$ cat src/rtl/unidade_load_store_if.sv
// Request/response and data-memory bus of unidade_load_store.
// slave: the load/store unit; master: the datapath and the data memory together.
interface unidade_load_store_if #(
    parameter int unsigned ADDR_WIDTH = 32,
    parameter int unsigned DATA_WIDTH = 32
) ();
    logic                  req_valido;
    logic                  req_escrita;
    logic [1:0]            req_tamanho;
    logic                  req_sinal;
    logic [ADDR_WIDTH-1:0] req_endereco;
    logic [DATA_WIDTH-1:0] req_dados;
    logic                  req_pronto;
    logic                  resp_valido;
    logic [DATA_WIDTH-1:0] resp_dados;
    logic                  erro_alinhamento;
    logic [ADDR_WIDTH-1:0] mem_endereco;
    logic                  mem_LeMem;
    logic                  mem_EscreveMem;
    logic [DATA_WIDTH-1:0] mem_Dados_escrita;
    logic [DATA_WIDTH-1:0] mem_Dados_leitura;

    modport slave (
        input  req_valido, req_escrita, req_tamanho, req_sinal, req_endereco, req_dados,
        input  mem_Dados_leitura,
        output req_pronto, resp_valido, resp_dados, erro_alinhamento,
        output mem_endereco, mem_LeMem, mem_EscreveMem, mem_Dados_escrita
    );

    modport master (
        output req_valido, req_escrita, req_tamanho, req_sinal, req_endereco, req_dados,
        output mem_Dados_leitura,
        input  req_pronto, resp_valido, resp_dados, erro_alinhamento,
        input  mem_endereco, mem_LeMem, mem_EscreveMem, mem_Dados_escrita
    );
endinterface

$ cat src/rtl/unidade_load_store.sv
// Load/store initiator: byte/half/word access to a word-only data memory, sub-word stores by RMW.
// Optional access counters enabled with `define LS_CONTADORES_EN.
module unidade_load_store #(
    parameter int unsigned ADDR_WIDTH = 32,
    parameter int unsigned DATA_WIDTH = 32
) (
    input  logic                   clock,
    input  logic                   reset_n,
    unidade_load_store_if.slave    bus,
    output logic [31:0]            cont_leituras,
    output logic [31:0]            cont_escritas
);
    localparam int unsigned OFF_W  = 2;
    localparam int unsigned WORD_W = ADDR_WIDTH - OFF_W;

    localparam logic [1:0] TAM_BYTE = 2'b00;
    localparam logic [1:0] TAM_HALF = 2'b01;
    localparam logic [1:0] TAM_WORD = 2'b10;

    typedef enum logic [1:0] {OCIOSO, LER, CAPTURA, ESCREVER} estado_t;

    estado_t                estado_q, estado_n;
    logic                   pronto_q, pronto_n;
    logic                   resp_valido_q, resp_valido_n;
    logic                   erro_q, erro_n;
    logic                   le_q, le_n;
    logic                   es_q, es_n;
    logic [ADDR_WIDTH-1:0]  end_q, end_n;
    logic [DATA_WIDTH-1:0]  wdata_q, wdata_n;
    logic [DATA_WIDTH-1:0]  resp_dados_q, resp_dados_n;

    // Request fields latched at acceptance
    logic                   escrita_q;
    logic [1:0]             tam_q;
    logic                   sinal_q;
    logic [OFF_W-1:0]       off_q;
    logic [15:0]            dados_q;

    logic                   alinhado_c;
    logic                   aceita_c;
    logic [7:0]             byte_c;
    logic [15:0]            half_c;
    logic [DATA_WIDTH-1:0]  ext_c;
    logic [DATA_WIDTH-1:0]  merge_c;

    always_comb begin
        alinhado_c = 1'b0;
        case (bus.req_tamanho)
            TAM_BYTE: alinhado_c = 1'b1;
            TAM_HALF: alinhado_c = ~bus.req_endereco[0];
            TAM_WORD: alinhado_c = (bus.req_endereco[1:0] == 2'b00);
            default:  alinhado_c = 1'b0;
        endcase
    end

    // Lane extraction for loads and lane merge for sub-word stores (little-endian)
    always_comb begin
        byte_c  = 8'h00;
        half_c  = off_q[1] ? bus.mem_Dados_leitura[31:16] : bus.mem_Dados_leitura[15:0];
        merge_c = bus.mem_Dados_leitura;
        case (off_q)
            2'd0: byte_c = bus.mem_Dados_leitura[7:0];
            2'd1: byte_c = bus.mem_Dados_leitura[15:8];
            2'd2: byte_c = bus.mem_Dados_leitura[23:16];
            default: byte_c = bus.mem_Dados_leitura[31:24];
        endcase
        if (tam_q == TAM_BYTE) begin
            case (off_q)
                2'd0: merge_c[7:0]   = dados_q[7:0];
                2'd1: merge_c[15:8]  = dados_q[7:0];
                2'd2: merge_c[23:16] = dados_q[7:0];
                default: merge_c[31:24] = dados_q[7:0];
            endcase
        end else if (off_q[1]) begin
            merge_c[31:16] = dados_q;
        end else begin
            merge_c[15:0] = dados_q;
        end
        case (tam_q)
            TAM_BYTE: ext_c = sinal_q ? {{24{byte_c[7]}}, byte_c} : {24'h000000, byte_c};
            TAM_HALF: ext_c = sinal_q ? {{16{half_c[15]}}, half_c} : {16'h0000, half_c};
            default:  ext_c = bus.mem_Dados_leitura;
        endcase
    end

    always_ff @(posedge clock or negedge reset_n) begin
        if (!reset_n) begin
            estado_q <= OCIOSO;
        end else begin
            estado_q <= estado_n;
        end
    end

    // Next state plus next value of every registered output
    always_comb begin
        estado_n      = estado_q;
        pronto_n      = 1'b0;
        resp_valido_n = 1'b0;
        erro_n        = 1'b0;
        le_n          = 1'b0;
        es_n          = 1'b0;
        end_n         = end_q;
        wdata_n       = wdata_q;
        resp_dados_n  = resp_dados_q;
        aceita_c      = 1'b0;
        case (estado_q)
            OCIOSO: begin
                pronto_n = 1'b1;
                if (bus.req_valido) begin
                    if (!alinhado_c) begin
                        erro_n = 1'b1;
                    end else begin
                        aceita_c = 1'b1;
                        pronto_n = 1'b0;
                        end_n    = ADDR_WIDTH'(bus.req_endereco[ADDR_WIDTH-1:OFF_W]);
                        if (bus.req_escrita && (bus.req_tamanho == TAM_WORD)) begin
                            estado_n = ESCREVER;
                            es_n     = 1'b1;
                            wdata_n  = bus.req_dados;
                        end else begin
                            estado_n = LER;
                            le_n     = 1'b1;
                        end
                    end
                end
            end
            LER: begin
                estado_n = CAPTURA;
            end
            CAPTURA: begin
                if (escrita_q) begin
                    estado_n = ESCREVER;
                    es_n     = 1'b1;
                    wdata_n  = merge_c;
                end else begin
                    estado_n      = OCIOSO;
                    pronto_n      = 1'b1;
                    resp_valido_n = 1'b1;
                    resp_dados_n  = ext_c;
                end
            end
            ESCREVER: begin
                estado_n = OCIOSO;
                pronto_n = 1'b1;
            end
            default: begin
                estado_n = OCIOSO;
                pronto_n = 1'b1;
            end
        endcase
    end

    always_ff @(posedge clock or negedge reset_n) begin
        if (!reset_n) begin
            pronto_q      <= 1'b1;
            resp_valido_q <= 1'b0;
            erro_q        <= 1'b0;
            le_q          <= 1'b0;
            es_q          <= 1'b0;
            end_q         <= '0;
            wdata_q       <= '0;
            resp_dados_q  <= '0;
            escrita_q     <= 1'b0;
            tam_q         <= TAM_BYTE;
            sinal_q       <= 1'b0;
            off_q         <= '0;
            dados_q       <= '0;
        end else begin
            pronto_q      <= pronto_n;
            resp_valido_q <= resp_valido_n;
            erro_q        <= erro_n;
            le_q          <= le_n;
            es_q          <= es_n;
            end_q         <= end_n;
            wdata_q       <= wdata_n;
            resp_dados_q  <= resp_dados_n;
            if (aceita_c) begin
                escrita_q <= bus.req_escrita;
                tam_q     <= bus.req_tamanho;
                sinal_q   <= bus.req_sinal;
                off_q     <= bus.req_endereco[OFF_W-1:0];
                dados_q   <= bus.req_dados[15:0];
            end
        end
    end

    assign bus.req_pronto        = pronto_q;
    assign bus.resp_valido       = resp_valido_q;
    assign bus.resp_dados        = resp_dados_q;
    assign bus.erro_alinhamento  = erro_q;
    assign bus.mem_endereco      = end_q;
    assign bus.mem_LeMem         = le_q;
    assign bus.mem_EscreveMem    = es_q;
    assign bus.mem_Dados_escrita = wdata_q;

`ifdef LS_CONTADORES_EN
    // Each count advances in the cycle its strobe is high
    always_ff @(posedge clock or negedge reset_n) begin
        if (!reset_n) begin
            cont_leituras <= '0;
            cont_escritas <= '0;
        end else begin
            if (le_q) cont_leituras <= cont_leituras + 32'd1;
            if (es_q) cont_escritas <= cont_escritas + 32'd1;
        end
    end
`else
    assign cont_leituras = '0;
    assign cont_escritas = '0;
`endif

    logic unused_c;
    assign unused_c = ^{WORD_W};
endmodule

$ cat src/flat_wrapper.sv
// flat-port wrapper written by rule: the top's interface ports become plain ports
module unidade_load_store_flat 
#(
    parameter int unsigned ADDR_WIDTH = 32,
    parameter int unsigned DATA_WIDTH = 32
)
  (clock, reset_n, cont_leituras, cont_escritas, bus_req_valido, bus_req_escrita, bus_req_tamanho, bus_req_sinal, bus_req_endereco, bus_req_dados, bus_mem_Dados_leitura, bus_req_pronto, bus_resp_valido, bus_resp_dados, bus_erro_alinhamento, bus_mem_endereco, bus_mem_LeMem, bus_mem_EscreveMem, bus_mem_Dados_escrita);
  unidade_load_store_if #(.ADDR_WIDTH(ADDR_WIDTH), .DATA_WIDTH(DATA_WIDTH)) bus_i ();
  input  logic clock;
  input  logic reset_n;
  output logic [31:0] cont_leituras;
  output logic [31:0] cont_escritas;
  input wire logic [$bits(bus_i.req_valido)-1:0] bus_req_valido;
  input wire logic [$bits(bus_i.req_escrita)-1:0] bus_req_escrita;
  input wire logic [$bits(bus_i.req_tamanho)-1:0] bus_req_tamanho;
  input wire logic [$bits(bus_i.req_sinal)-1:0] bus_req_sinal;
  input wire logic [$bits(bus_i.req_endereco)-1:0] bus_req_endereco;
  input wire logic [$bits(bus_i.req_dados)-1:0] bus_req_dados;
  input wire logic [$bits(bus_i.mem_Dados_leitura)-1:0] bus_mem_Dados_leitura;
  output wire logic [$bits(bus_i.req_pronto)-1:0] bus_req_pronto;
  output wire logic [$bits(bus_i.resp_valido)-1:0] bus_resp_valido;
  output wire logic [$bits(bus_i.resp_dados)-1:0] bus_resp_dados;
  output wire logic [$bits(bus_i.erro_alinhamento)-1:0] bus_erro_alinhamento;
  output wire logic [$bits(bus_i.mem_endereco)-1:0] bus_mem_endereco;
  output wire logic [$bits(bus_i.mem_LeMem)-1:0] bus_mem_LeMem;
  output wire logic [$bits(bus_i.mem_EscreveMem)-1:0] bus_mem_EscreveMem;
  output wire logic [$bits(bus_i.mem_Dados_escrita)-1:0] bus_mem_Dados_escrita;
  assign bus_i.req_valido = bus_req_valido;
  assign bus_i.req_escrita = bus_req_escrita;
  assign bus_i.req_tamanho = bus_req_tamanho;
  assign bus_i.req_sinal = bus_req_sinal;
  assign bus_i.req_endereco = bus_req_endereco;
  assign bus_i.req_dados = bus_req_dados;
  assign bus_i.mem_Dados_leitura = bus_mem_Dados_leitura;
  assign bus_req_pronto = bus_i.req_pronto;
  assign bus_resp_valido = bus_i.resp_valido;
  assign bus_resp_dados = bus_i.resp_dados;
  assign bus_erro_alinhamento = bus_i.erro_alinhamento;
  assign bus_mem_endereco = bus_i.mem_endereco;
  assign bus_mem_LeMem = bus_i.mem_LeMem;
  assign bus_mem_EscreveMem = bus_i.mem_EscreveMem;
  assign bus_mem_Dados_escrita = bus_i.mem_Dados_escrita;
  unidade_load_store #(.ADDR_WIDTH(ADDR_WIDTH), .DATA_WIDTH(DATA_WIDTH)) u_core (.clock(clock), .reset_n(reset_n), .bus(bus_i), .cont_leituras(cont_leituras), .cont_escritas(cont_escritas));
endmodule
$ cat config.mk
export PLATFORM = asap7
export DESIGN_NAME = unidade_load_store_flat
export DESIGN_NICKNAME = d
export VERILOG_FILES = /design/src/rtl/unidade_load_store_if.sv /design/src/rtl/unidade_load_store.sv /design/src/flat_wrapper.sv
export SDC_FILE = /design/constraint.sdc
export NUM_CORES = 1
export LEC_CHECK = 0
export BUFFER_PORTS_ARGS = -buffer_cell BUFx3_ASAP7_75t_R
export CORE_MARGIN = 1
export CORE_UTILIZATION = 57
export CORNER = BC
export DETAILED_ROUTE_END_ITERATION = 10
export PLACE_DENSITY = 0.93
export SLEW_MARGIN = 30
export SYNTH_ARGS = -nofsm -noshare
export SYNTH_HDL_FRONTEND = slang
export SYNTH_SLANG_ARGS = --single-unit
$ cat constraint.sdc
# times in ps, capacitances in fF
create_clock -name clock -period 354 [get_ports clock]
set_input_delay 53.1 -clock clock [delete_from_list [all_inputs] [get_ports clock]]
set_output_delay 53.1 -clock clock [all_outputs]
set_load 5 [all_outputs]
==> metrics.log, run 1 <==
[metrics] Net Sw Frac: 42.81%
[metrics] time the worst path needs with I/O delays and setup: 283.2 ps
[metrics] CTS tree: built
[metrics] Setup crit end kind: register
[metrics] number of clock sinks seen by CTS: 123
[metrics] via count of the first global-routing pass: 7,993
[metrics] fraction of power consumed by the clock network: 15.1%
[metrics] first drt pass iteration count: 5
[metrics] setup tns final: 0 ps
[metrics] number of violations reported at the end of detailed-routing iteration 0: 248
[metrics] final weighted congestion in routability-driven placement: 0.6005
[metrics] number of nets with antenna violations after detailed routing: 0
[metrics] slew at the pin with the worst max-slew slack: 181.4 ps
[metrics] syn avg cell area: 0.1318 sq um
[metrics] input/output buffers: 201
[metrics] vertical die dimension: 15.83 um
[metrics] global-route usage over all layers: 12.92%
[metrics] Power per Cell Area: 28,910 mW/mm^2
[metrics] NumNets Final: 1,235
[metrics] summed area of non-filler cells in the final layout: 134.9 sq um
[metrics] I/O pin count: 268
[metrics] final number of setup-violating endpoints: 0
[metrics] residual DRC count: 0
[metrics] minimum setup slack in the final design: 70.85 ps
[metrics] part of the power in registers: 29.1%
[metrics] clock slew at reported path FFs: 12 ps
[metrics] leading cell type in the layout, fill and taps excluded: BUFx3
[metrics] Core ar.: 185.9 sq um
[metrics] relative contribution of combinational cells to total power: 55.9%
[metrics] standard-cell rows: 50
[metrics] clock insertion delay at the later pin of the skew report: 61 ps
[metrics] Net Sw Power: 0.001669 W
[metrics] pin count of the biggest net entering global routing: 71
[metrics] post-synthesis cell type with the largest combined area: DFFASRHQNx1
[metrics] kind of path behind the tightest hold check: input pin to register
[metrics] CTS buffer count: 17
[metrics] setup repair after global routing missed its margin: no
[metrics] required arrival time at the worst endpoint: 398 ps
[metrics] source of the worst hold timing path: bus_req_endereco[25]
[metrics] highest-count cells in the layout ignoring fill and taps: 212 x BUFx3, 123 x DFFASRHQNx1, 123 x TIEHIx1, 118 x INVx1, 113 x AO21x1
[metrics] worst path arrival time: 327 ps
[metrics] maximum vdd ir drop: 0.007341 V
[metrics] final count of pins violating max slew: 0
[metrics] distinct cell type count of the synthesized netlist: 41
[metrics] synth top area cells: DFFASRHQNx1 43%, AO21x1 9.1%, BUFx2 6.5%, NOR2x1 5.4%, INVx1 4.7%
[metrics] Syn Inst Count: 827
[metrics] Chip Width: 15.83 um
[metrics] critical path launch point type: register
[metrics] Critical R2R Launch: u_core.estado_q[1]
[metrics] Cell Area, Synth: 109.0 sq um
[metrics] number of synthesized register bits: 123
[metrics] first-pass GRT wire length: 4.081 mm
[metrics] vias after detailed routing: 8,668
[metrics] effective utilization at floorplan: 58.63%
[metrics] pre-CTS worst setup slack: 91.08 ps
[metrics] ratio of cells with drive above 1 in the final layout: 32.75%
[metrics] kind of critical path: register to register
[metrics] count of endpoints failing hold in the final timing report: 0
[metrics] start point of the critical path: u_core.estado_q[1]
[metrics] dominant synthesized flop cell: DFFASRHQNx1
[metrics] maxcap violations: 0
[metrics] internal power consumption: 0.002231 W
[metrics] Total Die Area: 250.5 sq um
[metrics] Relative slew margins: 43.30%
[metrics] Max Clock Skew: 3.297 ps
[metrics] Via density: 6.962
[metrics] Layout area overhead: 23.80%
[metrics] static leakage: 64.77 nW
[metrics] status: finished, final reports clean
[metrics] Detail Placement HPWL: 2.064 mm
[metrics] Seq/Total Area, Yosys: 42.78%
[metrics] Avg WL per Cell: 2.184 um
[metrics] placed cell areas: 129.3 sq um
[metrics] Max Freq: 3.532 GHz
[metrics] gr ovfl total: 0
[metrics] CTS root buf: BUFx4
[metrics] peak fanout along the critical path: 45
[metrics] ant diodes: 0
[metrics] Period Utilization, post-route: 79.99%
[metrics] share of the synthesized area in the top cell type: 42.78%
[metrics] count of synthesis-stage warnings from yosys: 1
[metrics] H-Tree Depth: 4
[metrics] share of synthesized registers carrying an async set or reset: 100.0%
[metrics] maximum clock insertion buffer count: 2
[metrics] total routed wirelength: 2.719 mm
[metrics] final total power: 0.003900 W
[metrics] total setup buffers inserted after CTS: 0
path summary, 6_finish.rpt:
check / depth (start not counted) / slack [ps] / end
min in group asynchronous: 1 / 13 / u_core.bus.resp_dados[6]
worst min-delay path: 2 / 4 / u_core.bus.mem_endereco[23]
worst max register to register: 6 / 71 / u_core.bus.mem_Dados_escrita[31]
max in group asynchronous: 2 / 250 / u_core.bus.mem_endereco[27]
worst max-delay path: 6 / 71 / u_core.bus.mem_Dados_escrita[31]
worst min register to register: 1 / 39 / u_core.bus.resp_dados[30]
worst max-delay path, cell delays in order (launching register included):
cell and delay [ps]:
DFFASRHQNx1 63, INVx1 21, BUFx3 27, AND2x2 23
AO211x2 56, AOI211x1 26, AOI21x1 15
registers in the layout, summed over array words and instances (netlist names):
| name | cells |
|---|---|
| u_core.bus.mem_Dados_escrita | 32 |
| u_core.bus.resp_dados | 32 |
| u_core.bus.mem_endereco | 30 |
| u_core.dados_q | 16 |
| u_core.estado_q | 2 |
| u_core.off_q | 2 |
| u_core.tam_q | 2 |
| u_core.bus.erro_alinhamento | 1 |
| u_core.bus.mem_EscreveMem | 1 |
| u_core.bus.mem_LeMem | 1 |
| u_core.bus.req_pronto | 1 |
| u_core.bus.resp_valido | 1 |
| u_core.escrita_q | 1 |
| u_core.sinal_q | 1 |
final cells by class:
type                       instances  area [sq um]
clock inverter                     9        0.7144
tie                              189         8.267
inverter                         121         5.424
tap                              100         2.916
fill                             966         50.97
sequential                       123         46.63
clock buffer                      23         4.432
multi-input combinational        458         47.05
timing repair buffer             222         19.49
power by group through the flow:
| stage | clock network [W] | registers (W) | logic [W] |
|---|---|---|---|
| global placement | 0 | 0.00114 | 0.00213 |
| finish | 0.000587 | 0.00113 | 0.00218 |
| floorplan | 0 | 0.00109 | 0.00176 |
| detailed placement | 0 | 0.00114 | 0.00216 |
| global route | 0.000606 | 0.00115 | 0.00225 |
| CTS | 0.000587 | 0.00113 | 0.00216 |
per-layer routing:
| metal | global-route usage, % | routed length, um |
|---|---|---|
| M3 | 25.42 | 1320 |
| M6 | 0 | 0 |
| M4 | 6.694 | 481 |
| M7 | 0 | 0 |
| M5 | 5.056 | 162 |
| M2 | 26.59 | 754 |
cells in the mapped netlist, drive strengths merged (2+ instances only):
cell       count
AO22          12
AND3          11
OA21          37
OR3           10
AND4           2
OR2           16
BUF          123
NAND2         42
INV          121
AOI211         8
AOI221         2
OA22           2
AO221         13
AOI22         26
DFFASRHQN    123
AO21         113
NOR2          67
OAI21          6
AO32          17
AND2          31
AOI21         16
OA211         22
metrics by stage:
| stage | util, % | std cells | hold WS, ps |
|---|---|---|---|
| 6_report | 72.58 | 1245 | 3.542 |
| 5_1_grt | 72.58 | 1245 | -0.6149 |
| 4_1_cts | 72.31 | 1238 | 1.846 |
| 3_5_place_dp | 69.54 | 1206 | 38.54 |
| 3_3_place_gp | 69.54 | 1206 | 38.15 |
| 2_1_floorplan | - | 1014 | 27.31 |
cell families after synthesis:
logic type             after synthesis  share of synthesized area (%)
AND/OR/NAND/NOR                    181                          14.97
other                                2                        0.08027
AO/OA/AOI/OAI                      277                          28.19
buffers and inverters              244                          13.98
flip-flops                         123                          42.78
repair_timing:
action,in CTS,in global routing
endpoints found under the hold margin,0,7
resized for setup,0,0
hold buffers,0,7
(Power assumes the default switching activity.)
==> run 2: changes to the inputs <==
- CORE_UTILIZATION: 57 -> 53
- PLACE_DENSITY: 0.93 -> 0.88
- clock period: 354 -> 280 ps (I/O delays scaled with it)
==> run 2 against run 1 <==
Compared with the run above: wire length is 3.0% higher; setup slack worse by 27 ps; first-iteration DRC count is 30% higher; clock power is 33% higher; combinational power is 28% higher; die area is 6.6% higher; utilization is 2.6 points lower; cell area is 4.2% higher; register-to-register slack worse by 27 ps; fmax is 20% higher; global-route usage is 0.27 points lower; critical path type unchanged; critical endpoint is now u_core.bus.resp_dados[30]; largest cell class unchanged.
==> metrics.log, run 2 (synthesis gave the netlist of run 1 again) <==
[metrics] status: finished, final reports clean (unchanged)
[metrics] Core ar.: 200.9 sq um (was 185.9 sq um)
[metrics] part of the power in registers: 28.6% (was 29.1%)
[metrics] residual DRC count: 0 (unchanged)
[metrics] maxcap violations: 0 (unchanged)
[metrics] maximum clock insertion buffer count: 2 (unchanged)
[metrics] first-pass GRT wire length: 4.278 mm (was 4.081 mm)
[metrics] fraction of power consumed by the clock network: 15.6% (was 15.1%)
[metrics] minimum setup slack in the final design: 44.35 ps (was 70.85 ps)
[metrics] clock insertion delay at the later pin of the skew report: 61 ps (about the same)
[metrics] kind of critical path: register to register (unchanged)
[metrics] number of violations reported at the end of detailed-routing iteration 0: 323 (was 248)
[metrics] via count of the first global-routing pass: 8,437 (was 7,993)
[metrics] global-route usage over all layers: 12.65% (was 12.92%)
[metrics] H-Tree Depth: 4 (unchanged)
[metrics] setup tns final: 0 ps (unchanged)
[metrics] highest-count cells in the layout ignoring fill and taps: 214 x BUFx3, 123 x DFFASRHQNx1, 123 x TIEHIx1, 118 x INVx1, 113 x AO21x1 (was 212 x BUFx3, 123 x DFFASRHQNx1, 123 x TIEHIx1, 118 x INVx1, 113 x AO21x1)
[metrics] slew at the pin with the worst max-slew slack: 149.2 ps (was 181.4 ps)
[metrics] CTS buffer count: 17 (unchanged)
[metrics] Setup crit end kind: register (unchanged)
[metrics] number of placed instances, taps included: 1,215 (was 1,206)
[metrics] Max Clock Skew: 3.724 ps (was 3.297 ps)
[metrics] Via density: 6.852 (was 6.962)
[metrics] Avg WL per Cell: 2.127 um (was 2.184 um)
[metrics] clock slew at reported path FFs: 12 ps (about the same)
[metrics] Relative slew margins: 53.37% (was 43.30%)
[metrics] count of cells along the worst hold path: 3 (was 2)
[metrics] static leakage: 68.62 nW (was 64.77 nW)
[metrics] Net Sw Power: 0.002104 W (was 0.001669 W)
[metrics] effective utilization at floorplan: 54.25% (was 58.63%)
[metrics] critical path launch point type: register (unchanged)
[metrics] Chip Width: 16.34 um (was 15.83 um)
[metrics] time the worst path needs with I/O delays and setup: 235.7 ps (was 283.2 ps)
[metrics] Total Die Area: 267.0 sq um (was 250.5 sq um)
[metrics] internal power consumption: 0.002901 W (was 0.002231 W)
[metrics] setup repair after global routing missed its margin: no (unchanged)
[metrics] Non-Filler Instances: 1,317 (was 1,245)
[metrics] amount of wire on M4 after detailed routing: 452 um (was 481 um)
[metrics] Max Freq: 4.244 GHz (was 3.532 GHz)
[metrics] CTS root buf: BUFx4 (unchanged)
[metrics] vias after detailed routing: 9,024 (was 8,668)
[metrics] leading cell type in the layout, fill and taps excluded: BUFx3 (unchanged)
[metrics] gr ovfl total: 0 (unchanged)
[metrics] ratio of cells with drive above 1 in the final layout: 36.52% (was 32.75%)
[metrics] final number of setup-violating endpoints: 0 (unchanged)
[metrics] vertical die dimension: 16.34 um (was 15.83 um)
[metrics] required arrival time at the worst endpoint: 332 ps (was 398 ps)
[metrics] number of clock sinks seen by CTS: 123 (unchanged)
[metrics] relative contribution of combinational cells to total power: 55.8% (was 55.9%)
[metrics] CTS tree: built (unchanged)
[metrics] input/output buffers: 201 (unchanged)
[metrics] peak fanout along the critical path: 18 (was 45)
[metrics] pre-CTS worst setup slack: 56.31 ps (was 91.08 ps)
[metrics] maximum vdd ir drop: 0.009839 V (was 0.007341 V)
[metrics] worst r2r path cells: 5 (was 6)
[metrics] final total power: 0.005005 W (was 0.003900 W)
[metrics] total routed wirelength: 2.801 mm (was 2.719 mm)
[metrics] ant diodes: 0 (unchanged)
[metrics] number of cells upsized or downsized after cts: 0 (unchanged)
[metrics] final count of pins violating max slew: 0 (unchanged)
[metrics] pin count of the biggest net entering global routing: 80 (was 71)
[metrics] standard-cell rows: 52 (was 50)
[metrics] Net Sw Frac: 42.04% (was 42.81%)
[metrics] Power per Cell Area: 35,590 mW/mm^2 (was 28,910 mW/mm^2)
[metrics] M3 routed wirelength: 1.370 mm (was 1.320 mm)
[metrics] Layout area overhead: 29.04% (was 23.80%)
[metrics] first drt pass iteration count: 4 (was 5)
[metrics] Period Utilization, post-route: 84.16% (was 79.99%)
[metrics] NumNets Final: 1,304 (was 1,235)
[metrics] M2 WL: 826 um (was 754 um)
[metrics] I/O pin count: 268 (unchanged)
[metrics] Detail Placement HPWL: 2.068 mm (was 2.064 mm)
[metrics] count of endpoints failing hold in the final timing report: 0 (unchanged)
[metrics] final weighted congestion in routability-driven placement: 0.6101 (was 0.6005)
[metrics] worst path arrival time: 287 ps (was 327 ps)
[metrics] number of nets with antenna violations after detailed routing: 0 (unchanged)
[metrics] Hold WS: 2.979 ps (was 3.542 ps)
[metrics] kind of path behind the tightest hold check: input pin to register (unchanged)
[run 2: changes by cell type in the layout (fill, tap and decap cells not counted), sizes merged]
cell | before | now
INV | 130 | 124
BUF | 245 | 319
[run 2: worst paths after layout]
| check | startpoint | to | slack [ps] |
|---|---|---|---|
| min in group asynchronous | reset_n | u_core.bus.resp_dados[12] | 12 |
| min reg2reg | u_core.bus.resp_dados[24] | u_core.bus.resp_dados[24] | 39 |
| min | bus_req_endereco[15] | u_core.bus.mem_endereco[13] | 3 |
| max | u_core.off_q[0] | u_core.bus.resp_dados[30] | 44 |
| max reg2reg | u_core.off_q[0] | u_core.bus.resp_dados[30] | 44 |
| max in group asynchronous | reset_n | u_core.bus.mem_Dados_escrita[4] | 181 |
[run 2: worst max-delay path, stage by stage (launching register included)]
cell	delay, ps
DFFASRHQNx1	67
INVx2	35
OR3x2	36
NAND3x2	18
AO22x2	44
AOI22x1	18
[run 2: through the flow]
stage                     utilization (%)  area (sq um)
after CTS                           69.82         140.3
after global routing                70.00         140.6
after detailed placement            64.70         130.0
after global placement              64.70         130.0
after floorplan                         -         117.2
final                               70.00         140.6
[run 2: routing by layer]
layer / track usage, % / share of wire [%] / up-vias
M7: 0 / 0 / -
M6: 0 / 0 / 0
M5: 4.723 / 5.4 / 0
M4: 5.380 / 16 / 167
M3: 25.86 / 49 / 867
M2: 26.13 / 29 / 4742
M1: - / - / 3248
[run 2: power groups by stage]
| stage | clock (W) | sequential, W | combinational, W |
|---|---|---|---|
| detailed placement | 0 | 0.00144 | 0.00274 |
| finish | 0.000783 | 0.00143 | 0.00279 |
| floorplan | 0 | 0.00138 | 0.00223 |
| global route | 0.000806 | 0.00145 | 0.00289 |
| CTS | 0.000785 | 0.00143 | 0.00277 |
| global placement | 0 | 0.00143 | 0.00272 |
[run 2: final cells by class]
class,instances,area [sq um]
clock buffers,28,5.220
inverters,121,5.424
tie cells,189,8.267
clock inverters,3,0.2479
multi-input cells,458,47.05
flip-flops and latches,123,46.63
fillers,976,60.27
well taps,104,3.033
repair buffers,291,24.77
[run 2: what timing repair did]
item | 4_1_cts | 5_1_grt
hold buffers | 66 | 5
endpoints found under the hold margin | 67 | 5
setup buffers | 0 | 0
==> run 3: changes to the inputs <==
- ABC_AREA: not set -> 1
- CORE_UTILIZATION: 53 -> 49
- PLACE_DENSITY: 0.88 -> 0.84
- clock period: 280 -> 195 ps (I/O delays scaled with it)
==> run 3 against run 2 <==
Compared with the run above: the flow now finishes with violations (setup timing); power rose by 69%; via count grew 21%; combinational power increased by 91%; clock-buffer cell count is 4 lower; clock skew up 0.32 ps; critical path depth increased by 4; largest power group unchanged; highest routed layer unchanged.
==> metrics.log, run 3 <==
[metrics] synth top area cells: DFFASRHQNx1 38%, OAI21x1 12%, NOR2x1 8.9%, AO21x1 7.7%, AOI21x1 7.1% (was DFFASRHQNx1 43%, AO21x1 9.1%, BUFx2 6.5%, NOR2x1 5.4%, INVx1 4.7%)
[metrics] Layout area overhead: 38.91% (was 29.04%)
[metrics] final count of pins violating max slew: 0 (unchanged)
[metrics] maximum clock insertion buffer count: 2 (unchanged)
[metrics] dominant synthesized flop cell: DFFASRHQNx1 (unchanged)
[metrics] slew at the pin with the worst max-slew slack: 95.26 ps (was 149.2 ps)
[metrics] distinct cell type count of the synthesized netlist: 27 (was 41)
[metrics] Detail Placement HPWL: 2.407 mm (was 2.068 mm)
[metrics] Relative slew margins: 70.23% (was 53.37%)
[metrics] required arrival time at the worst endpoint: 242 ps (was 332 ps)
[metrics] count of synthesis-stage warnings from yosys: 1 (unchanged)
[metrics] end of the worst hold path: u_core.bus.mem_Dados_escrita[26] (was u_core.bus.mem_endereco[13])
[metrics] failing checks: setup timing
[metrics] standard-cell rows: 58 (was 52)
[metrics] final number of setup-violating endpoints: 5 (was 0)
[metrics] H-Tree Depth: 4 (unchanged)
[metrics] worst path arrival time: 243 ps (was 287 ps)
[metrics] Period Utilization, post-route: 100.7% (was 84.16%)
[metrics] summed area of non-filler cells in the final layout: 171.4 sq um (was 140.6 sq um)
[metrics] status: finished, violations left (was finished, final reports clean)
[metrics] first drt pass iteration count: 4 (unchanged)
[metrics] peak fanout along the critical path: 10 (was 18)
[metrics] post-synthesis cell type with the largest combined area: DFFASRHQNx1 (unchanged)
[metrics] highest-count cells in the layout ignoring fill and taps: 242 x BUFx3, 194 x BUFx2, 138 x INVx1, 127 x OAI21x1, 124 x NOR2x1 (was 214 x BUFx3, 123 x DFFASRHQNx1, 123 x TIEHIx1, 118 x INVx1, 113 x AO21x1)
[metrics] CTS tree: built (unchanged)
[metrics] vertical die dimension: 17.87 um (was 16.34 um)
[metrics] gr ovfl total: 0 (unchanged)
[metrics] input/output buffers: 201 (unchanged)
[metrics] share of synthesized registers carrying an async set or reset: 100.0% (unchanged)
[metrics] ant diodes: 0 (unchanged)
[metrics] Seq/Total Area, Yosys: 37.78% (was 42.78%)
[metrics] global-route usage over all layers: 12.71% (was 12.65%)
[metrics] worst r2r path cells: 9 (was 5)
[metrics] critical path launch point type: register (unchanged)
[metrics] leading cell type by number of instances after synthesis: INVx1 (was DFFASRHQNx1)
[metrics] Reg area: 46.63 sq um (unchanged)
[metrics] kind of critical path: register to register (unchanged)
[metrics] total routed wirelength: 3.511 mm (was 2.801 mm)
[metrics] Via density: 6.522 (was 6.852)
[metrics] Max Clock Skew: 4.043 ps (was 3.724 ps)
[metrics] syn avg cell area: 0.1229 sq um (was 0.1318 sq um)
[metrics] Avg WL per Cell: 2.096 um (was 2.127 um)
[metrics] maximum vdd ir drop: 0.01843 V (was 0.009839 V)
[metrics] clock slew at reported path FFs: 13 ps (was 12 ps)
[metrics] final weighted congestion in routability-driven placement: 0.5931 (was 0.6101)
[metrics] time the worst path needs with I/O delays and setup: 196.5 ps (was 235.7 ps)
[metrics] leading cell type in the layout, fill and taps excluded: BUFx3 (unchanged)
[metrics] I/O pin count: 268 (unchanged)
[metrics] number of clock sinks seen by CTS: 123 (unchanged)
[metrics] multi-input combinational cell area: 61.29 sq um (was 47.05 sq um)
[metrics] reg2reg end: u_core.bus.mem_Dados_escrita[9] (was u_core.bus.resp_dados[30])
[metrics] kind of path behind the tightest hold check: input pin to register (unchanged)
[metrics] Max Freq: 5.090 GHz (was 4.244 GHz)
[metrics] count of endpoints failing hold in the final timing report: 0 (unchanged)
[metrics] Cell Area, Synth: 123.4 sq um (was 109.0 sq um)
[metrics] number of violations reported at the end of detailed-routing iteration 0: 250 (was 323)
[metrics] via count of the first global-routing pass: 9,992 (was 8,437)
[metrics] top cells by count, synth: 139 x INVx1, 127 x OAI21x1, 125 x NOR2x1 (was 123 x DFFASRHQNx1, 118 x INVx1, 113 x AO21x1)
[metrics] vias after detailed routing: 10,920 (was 9,024)
[metrics] pin count of the biggest net entering global routing: 33 (was 80)
[metrics] share of the synthesized area in the top cell type: 37.78% (was 42.78%)
[metrics] clock insertion delay at the later pin of the skew report: 64 ps (was 61 ps)
[metrics] static leakage: 89.93 nW (was 68.62 nW)
[metrics] Critical R2R Launch: u_core.estado_q[1] (was u_core.off_q[0])
[metrics] Core ar.: 247.8 sq um (was 200.9 sq um)
[metrics] number of nets with antenna violations after detailed routing: 0 (unchanged)
[metrics] maxcap violations: 0 (unchanged)
[metrics] Power per Cell Area: 49,360 mW/mm^2 (was 35,590 mW/mm^2)
[metrics] Setup crit end kind: register (unchanged)
[metrics] setup repair after global routing missed its margin: yes (was no)
[metrics] Fill cells: 1,172 (was 976)
[metrics] CTS buffer count: 17 (unchanged)
[metrics] Chip Width: 17.87 um (was 16.34 um)
[metrics] source of the worst hold timing path: bus_req_dados[26] (was bus_req_endereco[15])
[metrics] CTS root buf: BUFx4 (unchanged)
[metrics] flop-to-flop setup slack: -1 ps (was 44 ps)
[metrics] Syn Inst Count: 1,004 (was 827)
[metrics] core occupancy in the finished layout: 69.20% (was 70.00%)
[metrics] count of cells along the worst hold path: 5 (was 3)
[metrics] ratio of cells with drive above 1 in the final layout: 37.33% (was 36.52%)
[metrics] number of synthesized register bits: 123 (unchanged)
[metrics] effective utilization at floorplan: 49.81% (was 54.25%)
[metrics] placed cell areas: 148.8 sq um (was 130.0 sq um)
[metrics] residual DRC count: 0 (unchanged)
[metrics] NumNets Final: 1,649 (was 1,304)
[metrics] minimum setup slack in the final design: -1.461 ps (was 44.35 ps)
[metrics] Total Die Area: 319.3 sq um (was 267.0 sq um)
[metrics] first-pass GRT wire length: 5.204 mm (was 4.278 mm)
run 3: changes by cell type after synthesis, moves of 22 or more:
cell and change:
BUFx2 +22, AOI22x1 -25, OAI21x1 +121, NAND2x1 +57
AOI21x1 +59, NOR2x1 +58
run 3: how the worst max path moves through the flow:
stage / from / endpoint / depth (start not counted)
finish: u_core.estado_q[1] / u_core.bus.mem_Dados_escrita[9] / 9
global route: u_core.estado_q[0] / u_core.bus.mem_Dados_escrita[9] / 8
CTS: u_core.estado_q[1] / u_core.bus.mem_Dados_escrita[4] / 9
detailed placement: u_core.estado_q[0] / u_core.bus.mem_Dados_escrita[5] / 8
global placement: u_core.off_q[1] / u_core.bus.mem_Dados_escrita[4] / 7
floorplan: u_core.estado_q[1] / u_core.bus.mem_Dados_escrita[0] / 10
run 3: area by class of cell:
class / count / share of cell area [%]
tap: 116 / 1.973
clock inverter: 8 / 0.3827
clock buffer: 24 / 2.747
timing repair buffer: 468 / 23.40
sequential: 123 / 27.20
multi-input combinational: 604 / 35.75
inverter: 143 / 3.725
tie: 189 / 4.822
run 3: routing by layer:
| layer | routed length (um) | vias up | global-route usage [%] |
|---|---|---|---|
| M4 | 495 | 161 | 4.663 |
| M2 | 1078 | 5752 | 27.08 |
| M1 | - | 4009 | - |
| M6 | 0 | 0 | 0 |
| M5 | 128 | 0 | 3.335 |
| M3 | 1808 | 1002 | 26.96 |
| M7 | 0 | - | 0 |
run 3: cell families after synthesis:
family	share of synthesized area (%)
AO/OA/AOI/OAI	30.40
XOR/XNOR	0.1299
buffers and inverters	13.69
flip-flops	37.78
other	0.07088
AND/OR/NAND/NOR	17.93
run 3: critical path, stage by stage (launching register included):
cell and delay [ps]:
DFFASRHQNx1 50, INVx3 10, NAND2x2 14, INVx4 8, NAND2x2 11, OAI21x1 17, NAND2x2 27, BUFx6f 24
NAND2x1 9, OAI21x1 7
run 3: power by group:
| group | switching (W) | total [W] | internal [W] |
|---|---|---|---|
| Clock | 0.000423 | 0.00111 | 0.000690 |
| Combinational | 0.00320 | 0.00533 | 0.00213 |
| Sequential | 0.000349 | 0.00202 | 0.00167 |
run 3: stage by stage:
step	instances	power [W]	setup slack (ps)	hold slack [ps]	TNS, ps
3_5_place_dp	1434	0.007037	1.955	37.28	0
4_1_cts	1629	0.008244	-0.3432	0.06611	-0.3432
3_3_place_gp	1434	0.006987	6.003	37.20	0
5_1_grt	1675	0.008702	-8.482	0.01171	-202.2
6_report	1675	0.008463	-1.461	0.5548	-5.069
2_1_floorplan	1191	0.005866	0.6342	3.458	0
run 3: repair_timing:
item,in CTS,in global routing
pin swaps,1,9
endpoints found under the setup margin,2,58
gates cloned,0,7
gates resized for setup,2,35
hold buffers,161,31
hold endpoints to repair,135,29
setup buffers,2,8
